--- src/rtl/fault_pair_seq.sv ---
// fault_pair_seq: buffers BIST fault reports, then streams every unordered
// entry pair (i<j) as row/block operands to the redundancy address comparator.
//
// Ports:
//   clk, rst, clr       clock, sync active-high reset, sync clear
//   flt_valid/ready     fault report handshake (ready only while collecting)
//   flt_row/col/blk     fault report payload
//   flt_last            last report of the BIST run
//   rrx_*/npry_*        row/block operands of entries i and j
//   pair_valid/i/j      operand valid strobe and pair indices
//   fault_cnt           entries stored
//   overflow            sticky: unique report arrived while buffer full
//   done                pair walk complete (held until rst/clr)
//
// Option: define FAULT_DEDUP_EN to drop reports equal to a stored entry.

module fault_pair_seq #(
  parameter  int ADDR_W = 10,
  parameter  int BLK_W  = 2,
  parameter  int DEPTH  = 8,
  localparam int IDX_W  = $clog2(DEPTH),
  localparam int CNT_W  = IDX_W + 1
) (
  input  logic              clk,
  input  logic              rst,
  input  logic              clr,
  input  logic              flt_valid,
  output logic              flt_ready,
  input  logic [ADDR_W-1:0] flt_row,
  input  logic [ADDR_W-1:0] flt_col,
  input  logic [BLK_W-1:0]  flt_blk,
  input  logic              flt_last,
  output logic [ADDR_W-1:0] rrx_addr,
  output logic [ADDR_W-1:0] npry_addr,
  output logic [BLK_W-1:0]  rrx_block,
  output logic [BLK_W-1:0]  npry_block,
  output logic              pair_valid,
  output logic [IDX_W-1:0]  pair_i,
  output logic [IDX_W-1:0]  pair_j,
  output logic [CNT_W-1:0]  fault_cnt,
  output logic              overflow,
  output logic              done
);

  typedef enum logic [1:0] {
    COLLECT = 2'd0,
    SCAN    = 2'd1,
    DONE    = 2'd2
  } state_e;

  state_e state_q;

  logic [ADDR_W-1:0] row_q [DEPTH];
  logic [BLK_W-1:0]  blk_q [DEPTH];
`ifdef FAULT_DEDUP_EN
  logic [ADDR_W-1:0] col_q [DEPTH];
`else
  logic unused_col;
  assign unused_col = ^flt_col;
`endif

  logic [CNT_W-1:0]  cnt_q;
  logic              ready_q;
  logic [ADDR_W-1:0] rrx_q;
  logic [ADDR_W-1:0] npry_q;
  logic [BLK_W-1:0]  rblk_q;
  logic [BLK_W-1:0]  nblk_q;
  logic              pv_q;
  logic [IDX_W-1:0]  pi_q;
  logic [IDX_W-1:0]  pj_q;
  logic              ovf_q;
  logic              done_q;

  logic              acc;
  logic              full;
  logic              dup;
  logic              wr_en;
  logic [IDX_W-1:0]  wr_idx;
  logic [CNT_W-1:0]  cnt_d;
  logic              j_last;
  logic              i_last;
  logic [IDX_W-1:0]  ni;
  logic [IDX_W-1:0]  nj;
  logic [ADDR_W-1:0] ra_row;
  logic [ADDR_W-1:0] rb_row;
  logic [BLK_W-1:0]  ra_blk;
  logic [BLK_W-1:0]  rb_blk;

  always_comb begin
    acc    = flt_valid & ready_q & (state_q == COLLECT);
    full   = (cnt_q == CNT_W'(DEPTH));
    dup    = 1'b0;
`ifdef FAULT_DEDUP_EN
    for (int k = 0; k < DEPTH; k++) begin
      if ((CNT_W'(k) < cnt_q) &&
          (row_q[k] == flt_row) &&
          (col_q[k] == flt_col) &&
          (blk_q[k] == flt_blk)) begin
        dup = 1'b1;
      end
    end
`endif
    wr_en  = acc & ~dup & ~full;
    wr_idx = cnt_q[IDX_W-1:0];
    cnt_d  = cnt_q + {{(CNT_W-1){1'b0}}, wr_en};

    j_last = ({1'b0, pj_q} == (cnt_q - CNT_W'(1)));
    i_last = ({1'b0, pi_q} == (cnt_q - CNT_W'(2)));

    // Outside SCAN the next pair is always the first one (0,1).
    ni = '0;
    nj = IDX_W'(1);
    if (state_q == SCAN) begin
      if (!j_last) begin
        ni = pi_q;
        nj = pj_q + IDX_W'(1);
      end else begin
        ni = pi_q + IDX_W'(1);
        nj = pi_q + IDX_W'(2);
      end
    end

    // Forward the report being written so the first pair can include
    // the final (flt_last) entry on the very first SCAN cycle.
    ra_row = row_q[ni];
    ra_blk = blk_q[ni];
    rb_row = row_q[nj];
    rb_blk = blk_q[nj];
    if (wr_en && (wr_idx == ni)) begin
      ra_row = flt_row;
      ra_blk = flt_blk;
    end
    if (wr_en && (wr_idx == nj)) begin
      rb_row = flt_row;
      rb_blk = flt_blk;
    end
  end

  // Entry storage is only invalidated by rst/clr, never cleared.
  always_ff @(posedge clk) begin
    if (!rst && !clr && wr_en) begin
      row_q[wr_idx] <= flt_row;
      blk_q[wr_idx] <= flt_blk;
`ifdef FAULT_DEDUP_EN
      col_q[wr_idx] <= flt_col;
`endif
    end
  end

  always_ff @(posedge clk) begin
    if (rst || clr) begin
      state_q <= COLLECT;
      cnt_q   <= '0;
      ready_q <= 1'b1;
      rrx_q   <= '0;
      npry_q  <= '0;
      rblk_q  <= '0;
      nblk_q  <= '0;
      pv_q    <= 1'b0;
      pi_q    <= '0;
      pj_q    <= '0;
      ovf_q   <= 1'b0;
      done_q  <= 1'b0;
    end else begin
      unique case (state_q)
        COLLECT: begin
          cnt_q <= cnt_d;
          if (acc && !dup && full) begin
            ovf_q <= 1'b1;
          end
          if (acc && flt_last) begin
            ready_q <= 1'b0;
            if (cnt_d >= CNT_W'(2)) begin
              state_q <= SCAN;
              pv_q    <= 1'b1;
              pi_q    <= ni;
              pj_q    <= nj;
              rrx_q   <= ra_row;
              npry_q  <= rb_row;
              rblk_q  <= ra_blk;
              nblk_q  <= rb_blk;
            end else begin
              state_q <= DONE;
              done_q  <= 1'b1;
            end
          end
        end
        SCAN: begin
          if (j_last && i_last) begin
            state_q <= DONE;
            pv_q    <= 1'b0;
            done_q  <= 1'b1;
          end else begin
            pi_q   <= ni;
            pj_q   <= nj;
            rrx_q  <= ra_row;
            npry_q <= rb_row;
            rblk_q <= ra_blk;
            nblk_q <= rb_blk;
          end
        end
        DONE: begin
          pv_q   <= 1'b0;
          done_q <= 1'b1;
        end
        default: begin
          state_q <= COLLECT;
        end
      endcase
    end
  end

  assign flt_ready  = ready_q;
  assign rrx_addr   = rrx_q;
  assign npry_addr  = npry_q;
  assign rrx_block  = rblk_q;
  assign npry_block = nblk_q;
  assign pair_valid = pv_q;
  assign pair_i     = pi_q;
  assign pair_j     = pj_q;
  assign fault_cnt  = cnt_q;
  assign overflow   = ovf_q;
  assign done       = done_q;

endmodule

--- config.mk ---
export PLATFORM = asap7
export DESIGN_NAME = fault_pair_seq
export DESIGN_NICKNAME = d
export VERILOG_FILES = /design/src/rtl/fault_pair_seq.sv
export SDC_FILE = /design/constraint.sdc
export NUM_CORES = 1
export LEC_CHECK = 0
export BUFFER_PORTS_ARGS = -buffer_cell BUFx4_ASAP7_75t_R
export CAP_MARGIN = 20
export CORE_MARGIN = 1.2
export CORE_UTILIZATION = 40
export CORNER = TC
export DETAILED_ROUTE_END_ITERATION = 6
export HOLD_SLACK_MARGIN = 12.0
export PLACE_DENSITY = 0.58
export SYNTH_ARGS = -nofsm -noshare
export SYNTH_HDL_FRONTEND = slang
export SYNTH_SLANG_ARGS = --single-unit
export TNS_END_PERCENT = 5
--- constraint.sdc ---
# times in ps, capacitances in fF
create_clock -name clk -period 1080 [get_ports clk]
set_input_delay 0 -clock clk [delete_from_list [all_inputs] [get_ports clk]]
set_output_delay 0 -clock clk [all_outputs]
set_load 0.5 [all_outputs]
==> reports/summary.txt, run 1 <==
Top cell type's share of synthesized area = 0.3449
Setup slack after placement = 493.2 ps
Least-Margin Pin Slew = 267.1 ps
Clk buf depth = 2
Final Hold Viols = 0
Setup Viol. Count Final = 0
WP data arrival = 686 ps
Crit end category = flip-flop
Worst setup margin = 470.1 ps
I/O Pins = 65
Post-Syn Nets = 950
Layout cell share with drive strength beyond 1 = 0.3619
Total Die Area = 374.6 sq um
CTS clk-pin slew, worst paths = 16 ps
Clock sinks = 136
Commonest cells after routing, fill and taps aside = 154 x AO21x1, 136 x DFFHQNx1, 79 x NOR2x1
Yosys cell types = 42
DR iter-0 viols = 341
Total core area = 282.9 sq um
Cell Area, Synth = 115.0 sq um
Die width = 19.36 um
Total gr overflow = 0
Clk_skew = 5.875 ps
Fin util = 0.4522
Max H-tree Level = 4
F_max = 1640 MHz
Worst path slowest cell = AND2x2
Pwr Density = 3090 nW/um^2
Status = finished clean
Residual DRC count = 0
Routed WL = 3000 um
Vias = 8808
Crit-path cells = INVx1 > AND2x2 > NAND2x1 > OAI21x1 > BUFx3 > AO22x1 > OA22x2 > OA211x2 > AOI211x1
Setup TNS = 0 ps
Number of global-route vias before repair = 7721
Starting Density = 0.4064
Vias per std cell = 7.892
Avg WL per Cell = 2.688 um
Post-layout min period = 609.9 ps
Antenna viol nets, final = 0
Final #Nets = 1006
RSZ-0062 raised after global routing = false
IO Port Bufs = 54
Setup Crit Path Kind = reg2reg
CP max stage delay = 106 ps
Total Routing Usage GR = 0.09699
Area after DPL = 117.1 sq um
Worst Hold Class = in2reg
Dpl hpwl = 1837 um
Synth Register Bits = 136
Tcrit/Tclk final = 0.5647
Std-Cell Rows = 62
CP startpoint kind = flip-flop
Die Ht = 19.36 um
Main area contributors after synthesis = DFFHQNx1 34%, AO21x1 12%, NOR2x1 6.0%, AND2x2 5.6%, BUFx2 4.9%
Post-route cell area = 127.9 sq um
Syn Area/Cell = 0.1246 sq um
Post-synthesis cell count = 923
Root buffer cell = BUFx4
Warnings, synthesis = 1
Max cap viols = 0
Max Transition Viols Final = 0
Seq/Total Area, Yosys = 0.3449
Worst-Skew Late Latency = 85 ps
Pin count of the biggest net entering global routing = 49
# diodes = 0
Critical path data required time = 1156 ps
CP max FO = 37
First-pass GRT wire length = 4416 um
Detailed Routing Iterations Pass 1 = 4
Post-synth top area cell = DFFHQNx1
GP Congestion = 0.5482
Commonest non-fill, non-tap cell in the layout = AO21x1
CTS tree = done
Relative slew slack = 0.1652
P&R area growth vs syn = 11.26%
Num CTS Buffers = 17
Peak supply drop = 0.0009925 V
P_leak = 125.1 nW
## where the power goes
group	leakage, nW	switching (mW)	internal (mW)
clock	8.12	0.0646	0.0981
combinational	87.4	0.0217	0.0375
sequential	29.6	0.00907	0.164
## stage by stage
| step | total power, mW | instances | hold slack (ps) |
|---|---|---|---|
| after floorplan | 0.2258 | 923 | 19.83 |
| after global placement | 0.2331 | 1012 | 41.54 |
| after detailed placement | 0.2332 | 1012 | 41.66 |
| after CTS | 0.3962 | 1114 | 12.35 |
| after global routing | 0.4039 | 1116 | 22.64 |
| final | 0.3954 | 1116 | 24.16 |
## path summary, 6_finish.rpt
| path | start | end | slack [ps] | depth (start not counted) |
|---|---|---|---|---|
| worst max-delay path | state_q[0]$_SDFFE_PP0P_ | npry_addr[6]$_SDFFE_PP0P_ | 470 | 9 |
| worst min-delay path | clr | fault_cnt[2]$_SDFFE_PP0P_ | 24 | 5 |
| worst max register to register | state_q[0]$_SDFFE_PP0P_ | npry_addr[6]$_SDFFE_PP0P_ | 470 | 9 |
| worst min register to register | rrx_addr[9]$_SDFFE_PP0P_ | rrx_addr[9]$_SDFFE_PP0P_ | 64 | 2 |
## layout make-up
class                           count  area (sq um)
Timing Repair Buffer              130         11.11
Sequential cell                   136         39.66
Clock inverter                      6        0.5540
Multi-Input combinational cell    639         65.42
Fill cell                        1526         155.0
Tap cell                          124         3.616
Clock buffer                       26         5.045
Inverter                           55         2.537
## layer usage
layer  wire, um  global-route usage
M2         1243              0.2331
M6            0                   0
M4          243             0.02140
M7            0                   0
M5           49             0.01584
M3         1463              0.1986
## cells in the mapped netlist
| master | count |
|---|---|
| AO21x1 | 154 |
| DFFHQNx1 | 136 |
| NOR2x1 | 79 |
| BUFx2 | 78 |
| AND2x2 | 73 |
| INVx1 | 48 |
| AND3x1 | 41 |
| NAND2x1 | 40 |
| OA21x2 | 35 |
| OA211x2 | 32 |
| OA22x2 | 23 |
| AO22x1 | 21 |
| OR3x1 | 20 |
| AO32x1 | 14 |
| AND5x1 | 13 |
| AOI211x1 | 13 |
| AO221x1 | 12 |
| OAI21x1 | 11 |
| AOI21x1 | 9 |
| BUFx3 | 8 |
| OR4x1 | 8 |
| XNOR2x2 | 7 |
| BUFx6f | 6 |
| INVx2 | 5 |
| OR2x2 | 5 |
| XOR2x2 | 5 |
| AND4x1 | 4 |
| OR5x1 | 4 |
| XNOR2x1 | 3 |
| AO211x2 | 2 |
| INVx3 | 2 |
| NAND2x2 | 2 |
| AO21x2 | 1 |
| AO31x2 | 1 |
| BUFx4f | 1 |
| MAJx2 | 1 |
| NAND3x1 | 1 |
| NOR3x1 | 1 |
| OA221x2 | 1 |
| OA222x2 | 1 |
| OA31x2 | 1 |
| OAI22x1 | 1 |
## sequential cells by signal, summed over array words and instances, names as in the netlist
register and flops:
blk_q 16, done 1, fault_cnt 4, flt_ready 1
npry_addr 10, npry_block 2, overflow 1, pair_i 3
pair_j 3, pair_valid 1, row_q 80, rrx_addr 10
rrx_block 2, state_q 2
## logic make-up (layout without fill, tap and decap cells)
| family | count (synthesis) | count (layout) | synth area share |
|---|---|---|---|
| compound gates | 332 | 332 | 0.3170 |
| xor+xnor | 15 | 15 | 0.02130 |
| fa+ha+maj | 1 | 1 | 0.001141 |
| buf+inv | 148 | 217 | 0.08622 |
| flops | 136 | 136 | 0.3449 |
| simple gates | 291 | 291 | 0.2295 |
## critical path, delay by kind of cell, from the launching register on
| family | cells | cell delay [ps] |
|---|---|---|
| buf+inv | 2 | 167 |
| flops | 1 | 69 |
| compound gates | 5 | 207 |
| simple gates | 2 | 135 |
## timing repair
item                      4_1_cts  5_1_grt
hold buffers                   70        2
resized for setup               0        0
hold endpoints to repair      119        3
setup buffers                   0        0
(Power assumes the default switching activity.)
==> inputs of run 2 (changes only) <==
==> constraint.sdc (replaced) <==
# times in ps, capacitances in fF
create_clock -name clk -period 600 [get_ports clk]
set_input_delay 0 -clock clk [delete_from_list [all_inputs] [get_ports clk]]
set_output_delay 0 -clock clk [all_outputs]
set_load 0.5 [all_outputs]
==> run 2 against run 1 <==
Against the previous run:
- flip-flop and latch count stayed put
- wire length is 1.3% higher
- register-to-register slack worse by 370 ps
- final cell count is 0.18% higher
==> reports/summary.txt, run 2 (synthesis gave the netlist of run 1 again) <==
Setup Viol. Count Final = 0
Delay-heaviest family, CP = compound AO/OA/AOI/OAI gates
Final cell count without fillers = 1118
Reg with most FFs = row_q
P&R area growth vs syn = 11.94%
Crit end category = flip-flop
Stages on the worst setup path = 9
Max cap viols = 0
Max H-tree Level = 4
R2r setup slk = 97 ps
Dpl hpwl = 1875 um
Final Hold Viols = 0
CP max stage delay = 100 ps
Clock sinks = 136
GP Congestion = 0.5670
Relative slew slack = 0.1598
Crit. Startpoint = fault_cnt[0]$_SDFFE_PP0P_
I/O Pins = 65
Max Transition Viols Final = 0
Crit-path cells = NAND2x2 > XOR2x2 > OR3x1 > AO21x1 > OA21x2 > AND2x2 > OA22x2 > OA211x2 > AOI211x1
Top Registers = row_q: 80 flops, blk_q: 16 flops
WP data arrival = 572 ps
R2R Path Start = fault_cnt[0]$_SDFFE_PP0P_
Antenna viol nets, final = 0
Vias per std cell = 7.970
# diodes = 0
Worst path slowest cell = DFFHQNx1
Total Die Area = 374.6 sq um
Critical path data required time = 670 ps
Worst Path Buf+Inv = 0
Vias = 8910
Avg WL per Cell = 2.719 um
Die width = 19.36 um
Worst Hold Class = in2reg
Pin count of the biggest net entering global routing = 50
CP endpoint = npry_addr[6]$_SDFFE_PP0P_
Total gr overflow = 0
P_leak = 126.8 nW
CP startpoint kind = flip-flop
Reg2Reg Depth = 9
Least-Margin Pin Slew = 268.9 ps
RSZ-0062 raised after global routing = false
Min-delay src = flt_blk[1]
CTS tree = done
Setup TNS = 0 ps
Commonest cells after routing, fill and taps aside = 154 x AO21x1, 136 x DFFHQNx1, 79 x NOR2x1
Status = finished clean
Post-layout min period = 502.7 ps
Pwr Density = 5723 nW/um^2
Final #Nets = 1008
First-pass GRT wire length = 4466 um
Post-CTS setup buffers = 0
CP max FO = 48
Post-route cell area = 128.7 sq um
Area after DPL = 117.5 sq um
Commonest non-fill, non-tap cell in the layout = AO21x1
Setup Crit Path Kind = reg2reg
CTS clk-pin slew, worst paths = 15 ps
Num CTS Buffers = 17
Clk_skew = 6.323 ps
Layout cell share with drive strength beyond 1 = 0.3632
Peak supply drop = 0.001738 V
Reg2reg end = npry_addr[6]$_SDFFE_PP0P_
Std-Cell Rows = 62
Fill count = 1480
Total core area = 282.9 sq um
Number of global-route vias before repair = 7737
Worst-Skew Late Latency = 87 ps
Tcrit/Tclk final = 0.8379
Root buffer cell = BUFx4
Clk buf depth = 2
IO Port Bufs = 54
Detailed Routing Iterations Pass 1 = 4
Routed WL = 3040 um
Die Ht = 19.36 um
Starting Density = 0.4064
DR iter-0 viols = 225
Max reg flops = 80
Total Routing Usage GR = 0.09814
F_max = 1989 MHz
Dpl cells = 1016
Residual DRC count = 0
## run 2: final cells by class
cell class                      instances  area [sq um]  share of cell area
Tap cell                              124         3.616             0.02809
Clock inverter                          4        0.3937            0.003058
Sequential cell                       136         39.66              0.3081
Inverter                               55         2.537             0.01971
Multi-Input combinational cell        639         65.42              0.5082
Clock buffer                           28         5.730             0.04451
Timing Repair Buffer                  132         11.37             0.08835
## run 2: worst register-to-register path: stages, from the launching register on
cell and delay [ps]:
DFFHQNx1 100, NAND2x2 53, XOR2x2 43, OR3x1 32
AO21x1 30, OA21x2 73, AND2x2 73, OA22x2 26
OA211x2 41, AOI211x1 17
## run 2: repair_timing
| action | in CTS | in global routing |
|---|---|---|
| endpoints found under the setup margin | 0 | 0 |
| hold endpoints to repair | 119 | 1 |
| gates resized for setup | 0 | 0 |
| hold buffers | 69 | 1 |
## run 2: through the flow
stage | hold WS (ps) | util | total power, mW | setup slack, ps
2_1_floorplan | 19.83 | - | 0.4063 | 207.6
3_3_place_gp | 41.66 | 0.4153 | 0.4212 | 111.2
3_5_place_dp | 41.69 | 0.4153 | 0.4214 | 112.3
4_1_cts | 13.12 | 0.4547 | 0.7387 | 109.8
5_1_grt | 12.92 | 0.4550 | 0.7524 | 88.28
6_report | 14.66 | 0.4550 | 0.7367 | 97.26
## run 2: how the worst min path moves through the flow
stage,endpoint,slack [ps],cells after the start
6_report,blk_q[3][1]$_DFFE_PP_,15,5
5_1_grt,blk_q[7][1]$_DFFE_PP_,13,5
4_1_cts,pair_valid$_SDFFE_PP0P_,13,6
3_5_place_dp,row_q[2][9]$_DFFE_PP_,42,2
3_3_place_gp,row_q[3][2]$_DFFE_PP_,42,2
2_1_floorplan,flt_ready$_SDFFE_PP1P_,20,2
## run 2: where the power goes
part | switching, mW | internal (mW) | total, mW
sequential | 0.0165 | 0.296 | 0.312
clock | 0.116 | 0.200 | 0.316
combinational | 0.0404 | 0.0677 | 0.108
## run 2: layer usage
layer / part of all wire / up-vias / wire length [um] / track usage
M1: - / 3367 / - / -
M2: 0.42 / 4942 / 1262 / 0.2384
M3: 0.48 / 543 / 1463 / 0.1977
M4: 0.084 / 58 / 256 / 0.02329
M5: 0.019 / 0 / 57 / 0.01606
M6: 0 / 0 / 0 / 0
M7: 0 / - / 0 / 0
==> inputs of run 3 (changes only) <==
--- a/config.mk
+++ b/config.mk
@@ -5,6 +5,7 @@
 export SDC_FILE = /design/constraint.sdc
 export NUM_CORES = 1
 export LEC_CHECK = 0
+export ABC_AREA = 1
 export BUFFER_PORTS_ARGS = -buffer_cell BUFx4_ASAP7_75t_R
 export CAP_MARGIN = 20
 export CORE_MARGIN = 1.2
==> constraint.sdc (replaced) <==
# times in ps, capacitances in fF
create_clock -name clk -period 465 [get_ports clk]
set_input_delay 0 -clock clk [delete_from_list [all_inputs] [get_ports clk]]
set_output_delay 0 -clock clk [all_outputs]
set_load 0.5 [all_outputs]
==> run 3 against run 2 <==
Against the previous run:
- flip-flop and latch count stayed put
- final cell count grew 16%
- clock power is 21% higher
- final area up 12%
- critical endpoint is now npry_addr[0]$_SDFFE_PP0P_
- largest cell class unchanged
==> reports/summary.txt, run 3 <==
R2R Path Start = fault_cnt[1]$_SDFFE_PP0P_
Worst Hold Class = in2reg
Number of global-route vias before repair = 8372
Routing usage on M3 = 0.1775
WHS Path Cells = 6
DR iter-0 viols = 112
Largest family of logic cells by synthesized area = compound AO/OA/AOI/OAI gates
Num CTS Buffers = 17
Final #Nets = 1184
Die width = 20.21 um
Xor/xnor share of the synthesized area = 0.02552
Max cap viols = 0
CP startpoint kind = flip-flop
Warnings, synthesis = 1
Critical path data required time = 534 ps
Total gr overflow = 0
Least-Margin Pin Slew = 140.5 ps
Compound-Gate Fraction of Synth Area = 0.3563
Final Hold Viols = 0
M4 Use GR = 0.01596
Ys async rst share = 0
GR peak layer = M2
IO Port Bufs = 54
Post-Syn Nets = 1079
Post-synth top area cell = DFFHQNx1
Setup Crit Path Kind = reg2reg
Syn Area/Cell = 0.1205 sq um
Clk_skew = 5.976 ps
P&R area growth vs syn = 14.14%
Die Ht = 20.21 um
Std-Cell Rows = 65
Root buffer cell = BUFx4
Main area contributors after synthesis = DFFHQNx1 31%, AOI21x1 14%, NOR2x1 10%, OAI21x1 10%, AO21x1 6.8%
R2r setup slk = 16 ps
Simple-gate share of the synthesized area = 0.2191
Top Registers = row_q: 80 flops, blk_q: 16 flops
Top_reg_cell synth = DFFHQNx1
Max reg flops = 80
Pin count of the biggest net entering global routing = 39
Worst-Skew Late Latency = 85 ps
Total Routing Usage GR = 0.09528
Post-CTS setup buffers = 0
Status = finished clean
Relative slew slack = 0.5610
Yosys cell types = 30
Clk buf depth = 2
CTS clk-pin slew, worst paths = 16 ps
Setup Viol. Count Final = 0
WP data arrival = 518 ps
Total core area = 310.8 sq um
Worst Hold End = npry_addr[6]$_SDFFE_PP0P_
Post-synthesis cell count = 1052
Cell Area, Synth = 126.8 sq um
Top cell type's share of synthesized area = 0.3127
Commonest non-fill, non-tap cell in the layout = NOR2x1
Dpl hpwl = 2067 um
Reg2Reg Depth = 13
Seq/Total Area, Yosys = 0.3127
Register area = 39.66 sq um
Post-layout min period = 449.1 ps
Max H-tree Level = 4
Starting Density = 0.4080
Tcrit/Tclk final = 0.9657
Clock sinks = 136
Vias per std cell = 7.230
Multi-input combinational cell area = 76.21 sq um
Reg with most FFs = row_q
Peak supply drop = 0.002592 V
GR Util M2 = 0.2501
Synth Register Bits = 136
Commonest cells after routing, fill and taps aside = 152 x NOR2x1, 147 x AOI21x1, 136 x DFFHQNx1
Detailed Routing Iterations Pass 1 = 5
GP Congestion = 0.5621
Hold WS = 14.82 ps
Min-delay src = flt_row[6]
Antenna viol nets, final = 0
I/O Pins = 65
# diodes = 0
CP max FO = 36
P_leak = 147.5 nW
Max Transition Viols Final = 0
Commonest cells post-synth = 152 x NOR2x1, 147 x AOI21x1, 136 x DFFHQNx1
Avg WL per Cell = 2.436 um
Design Power = 0.9162 mW
Total Die Area = 408.2 sq um
Residual DRC count = 0
Reg2reg end = npry_addr[0]$_SDFFE_PP0P_
F_max = 2227 MHz
RSZ-0062 raised after global routing = false
Vias = 9385
Crit end category = flip-flop
Fill count = 1635
CTS tree = done
Routed WL = 3162 um
Pwr Density = 6330 nW/um^2
First-pass GRT wire length = 4797 um
Setup TNS = 0 ps
Top-count cell post-synth = NOR2x1
Adder-Cell Fraction of Synth Area = 0
Layout cell share with drive strength beyond 1 = 0.2526
[run 3: what timing repair did]
action / 4_1_cts / 5_1_grt
endpoints found under the hold margin: 115 / 0
resized for setup: 0 / 0
hold buffers: 69 / 0
[run 3: stage by stage]
stage | instances | worst slack [ps] | utilization | instance area, sq um
3_3_place_gp | 1199 | 25.17 | 0.4314 | 134.1
5_1_grt | 1298 | 1.909 | 0.4657 | 144.8
3_5_place_dp | 1199 | 20.22 | 0.4314 | 134.1
6_report | 1298 | 15.94 | 0.4657 | 144.8
2_1_floorplan | 1052 | 38.41 | - | 126.8
4_1_cts | 1298 | 19.81 | 0.4657 | 144.8
[run 3: final cells by class]
class	instances	area share
Clock inverter	6	0.004029
Clock buffer	24	0.03485
Multi-Input combinational cell	734	0.5265
Timing Repair Buffer	166	0.1028
Sequential cell	136	0.2740
Inverter	102	0.03163
Tap cell	130	0.02619
[run 3: per-layer routing]
metal  vias up  wire length, um
M1        3644                -
M2        5223             1437
M3         462             1439
M4          56              221
M5           0               63
M6           0                0
M7           -                0
[run 3: logic make-up after synthesis]
logic type | count (synthesis)
compound gates | 418
simple gates | 296
xor+xnor | 20
buf+inv | 182
flops | 136
[run 3: where the power goes]
group / switching (mW) / total (mW) / leakage, nW / internal [mW]
combinational: 0.0709 / 0.133 / 110 / 0.0624
clock: 0.149 / 0.382 / 8.30 / 0.233
sequential: 0.0214 / 0.401 / 29.6 / 0.379
total: 0.241 / 0.916 / 147 / 0.675
[run 3: worst max path at each step]
stage,startpoint,endpoint,cells past startpoint
2_1_floorplan,fault_cnt[1]$_SDFFE_PP0P_,npry_addr[4]$_SDFFE_PP0P_,14
3_3_place_gp,fault_cnt[1]$_SDFFE_PP0P_,npry_addr[9]$_SDFFE_PP0P_,12
3_5_place_dp,fault_cnt[1]$_SDFFE_PP0P_,npry_addr[7]$_SDFFE_PP0P_,12
4_1_cts,fault_cnt[1]$_SDFFE_PP0P_,npry_addr[7]$_SDFFE_PP0P_,12
5_1_grt,fault_cnt[1]$_SDFFE_PP0P_,rrx_block[0]$_SDFFE_PP0P_,12
6_report,fault_cnt[1]$_SDFFE_PP0P_,npry_addr[0]$_SDFFE_PP0P_,13
[run 3: worst max-delay path: stages (launching register included)]
cell and delay (ps):
DFFHQNx1 85, XNOR2x2 49, NOR2x1 15, INVx1 12, NAND2x1 30, NOR2x1 39
NAND2x2 30, NAND2x2 15, BUFx6f 32, NOR2x1 28, OAI21x1 16, AOI21x1 16
OAI21x1 13, AOI21x1 15
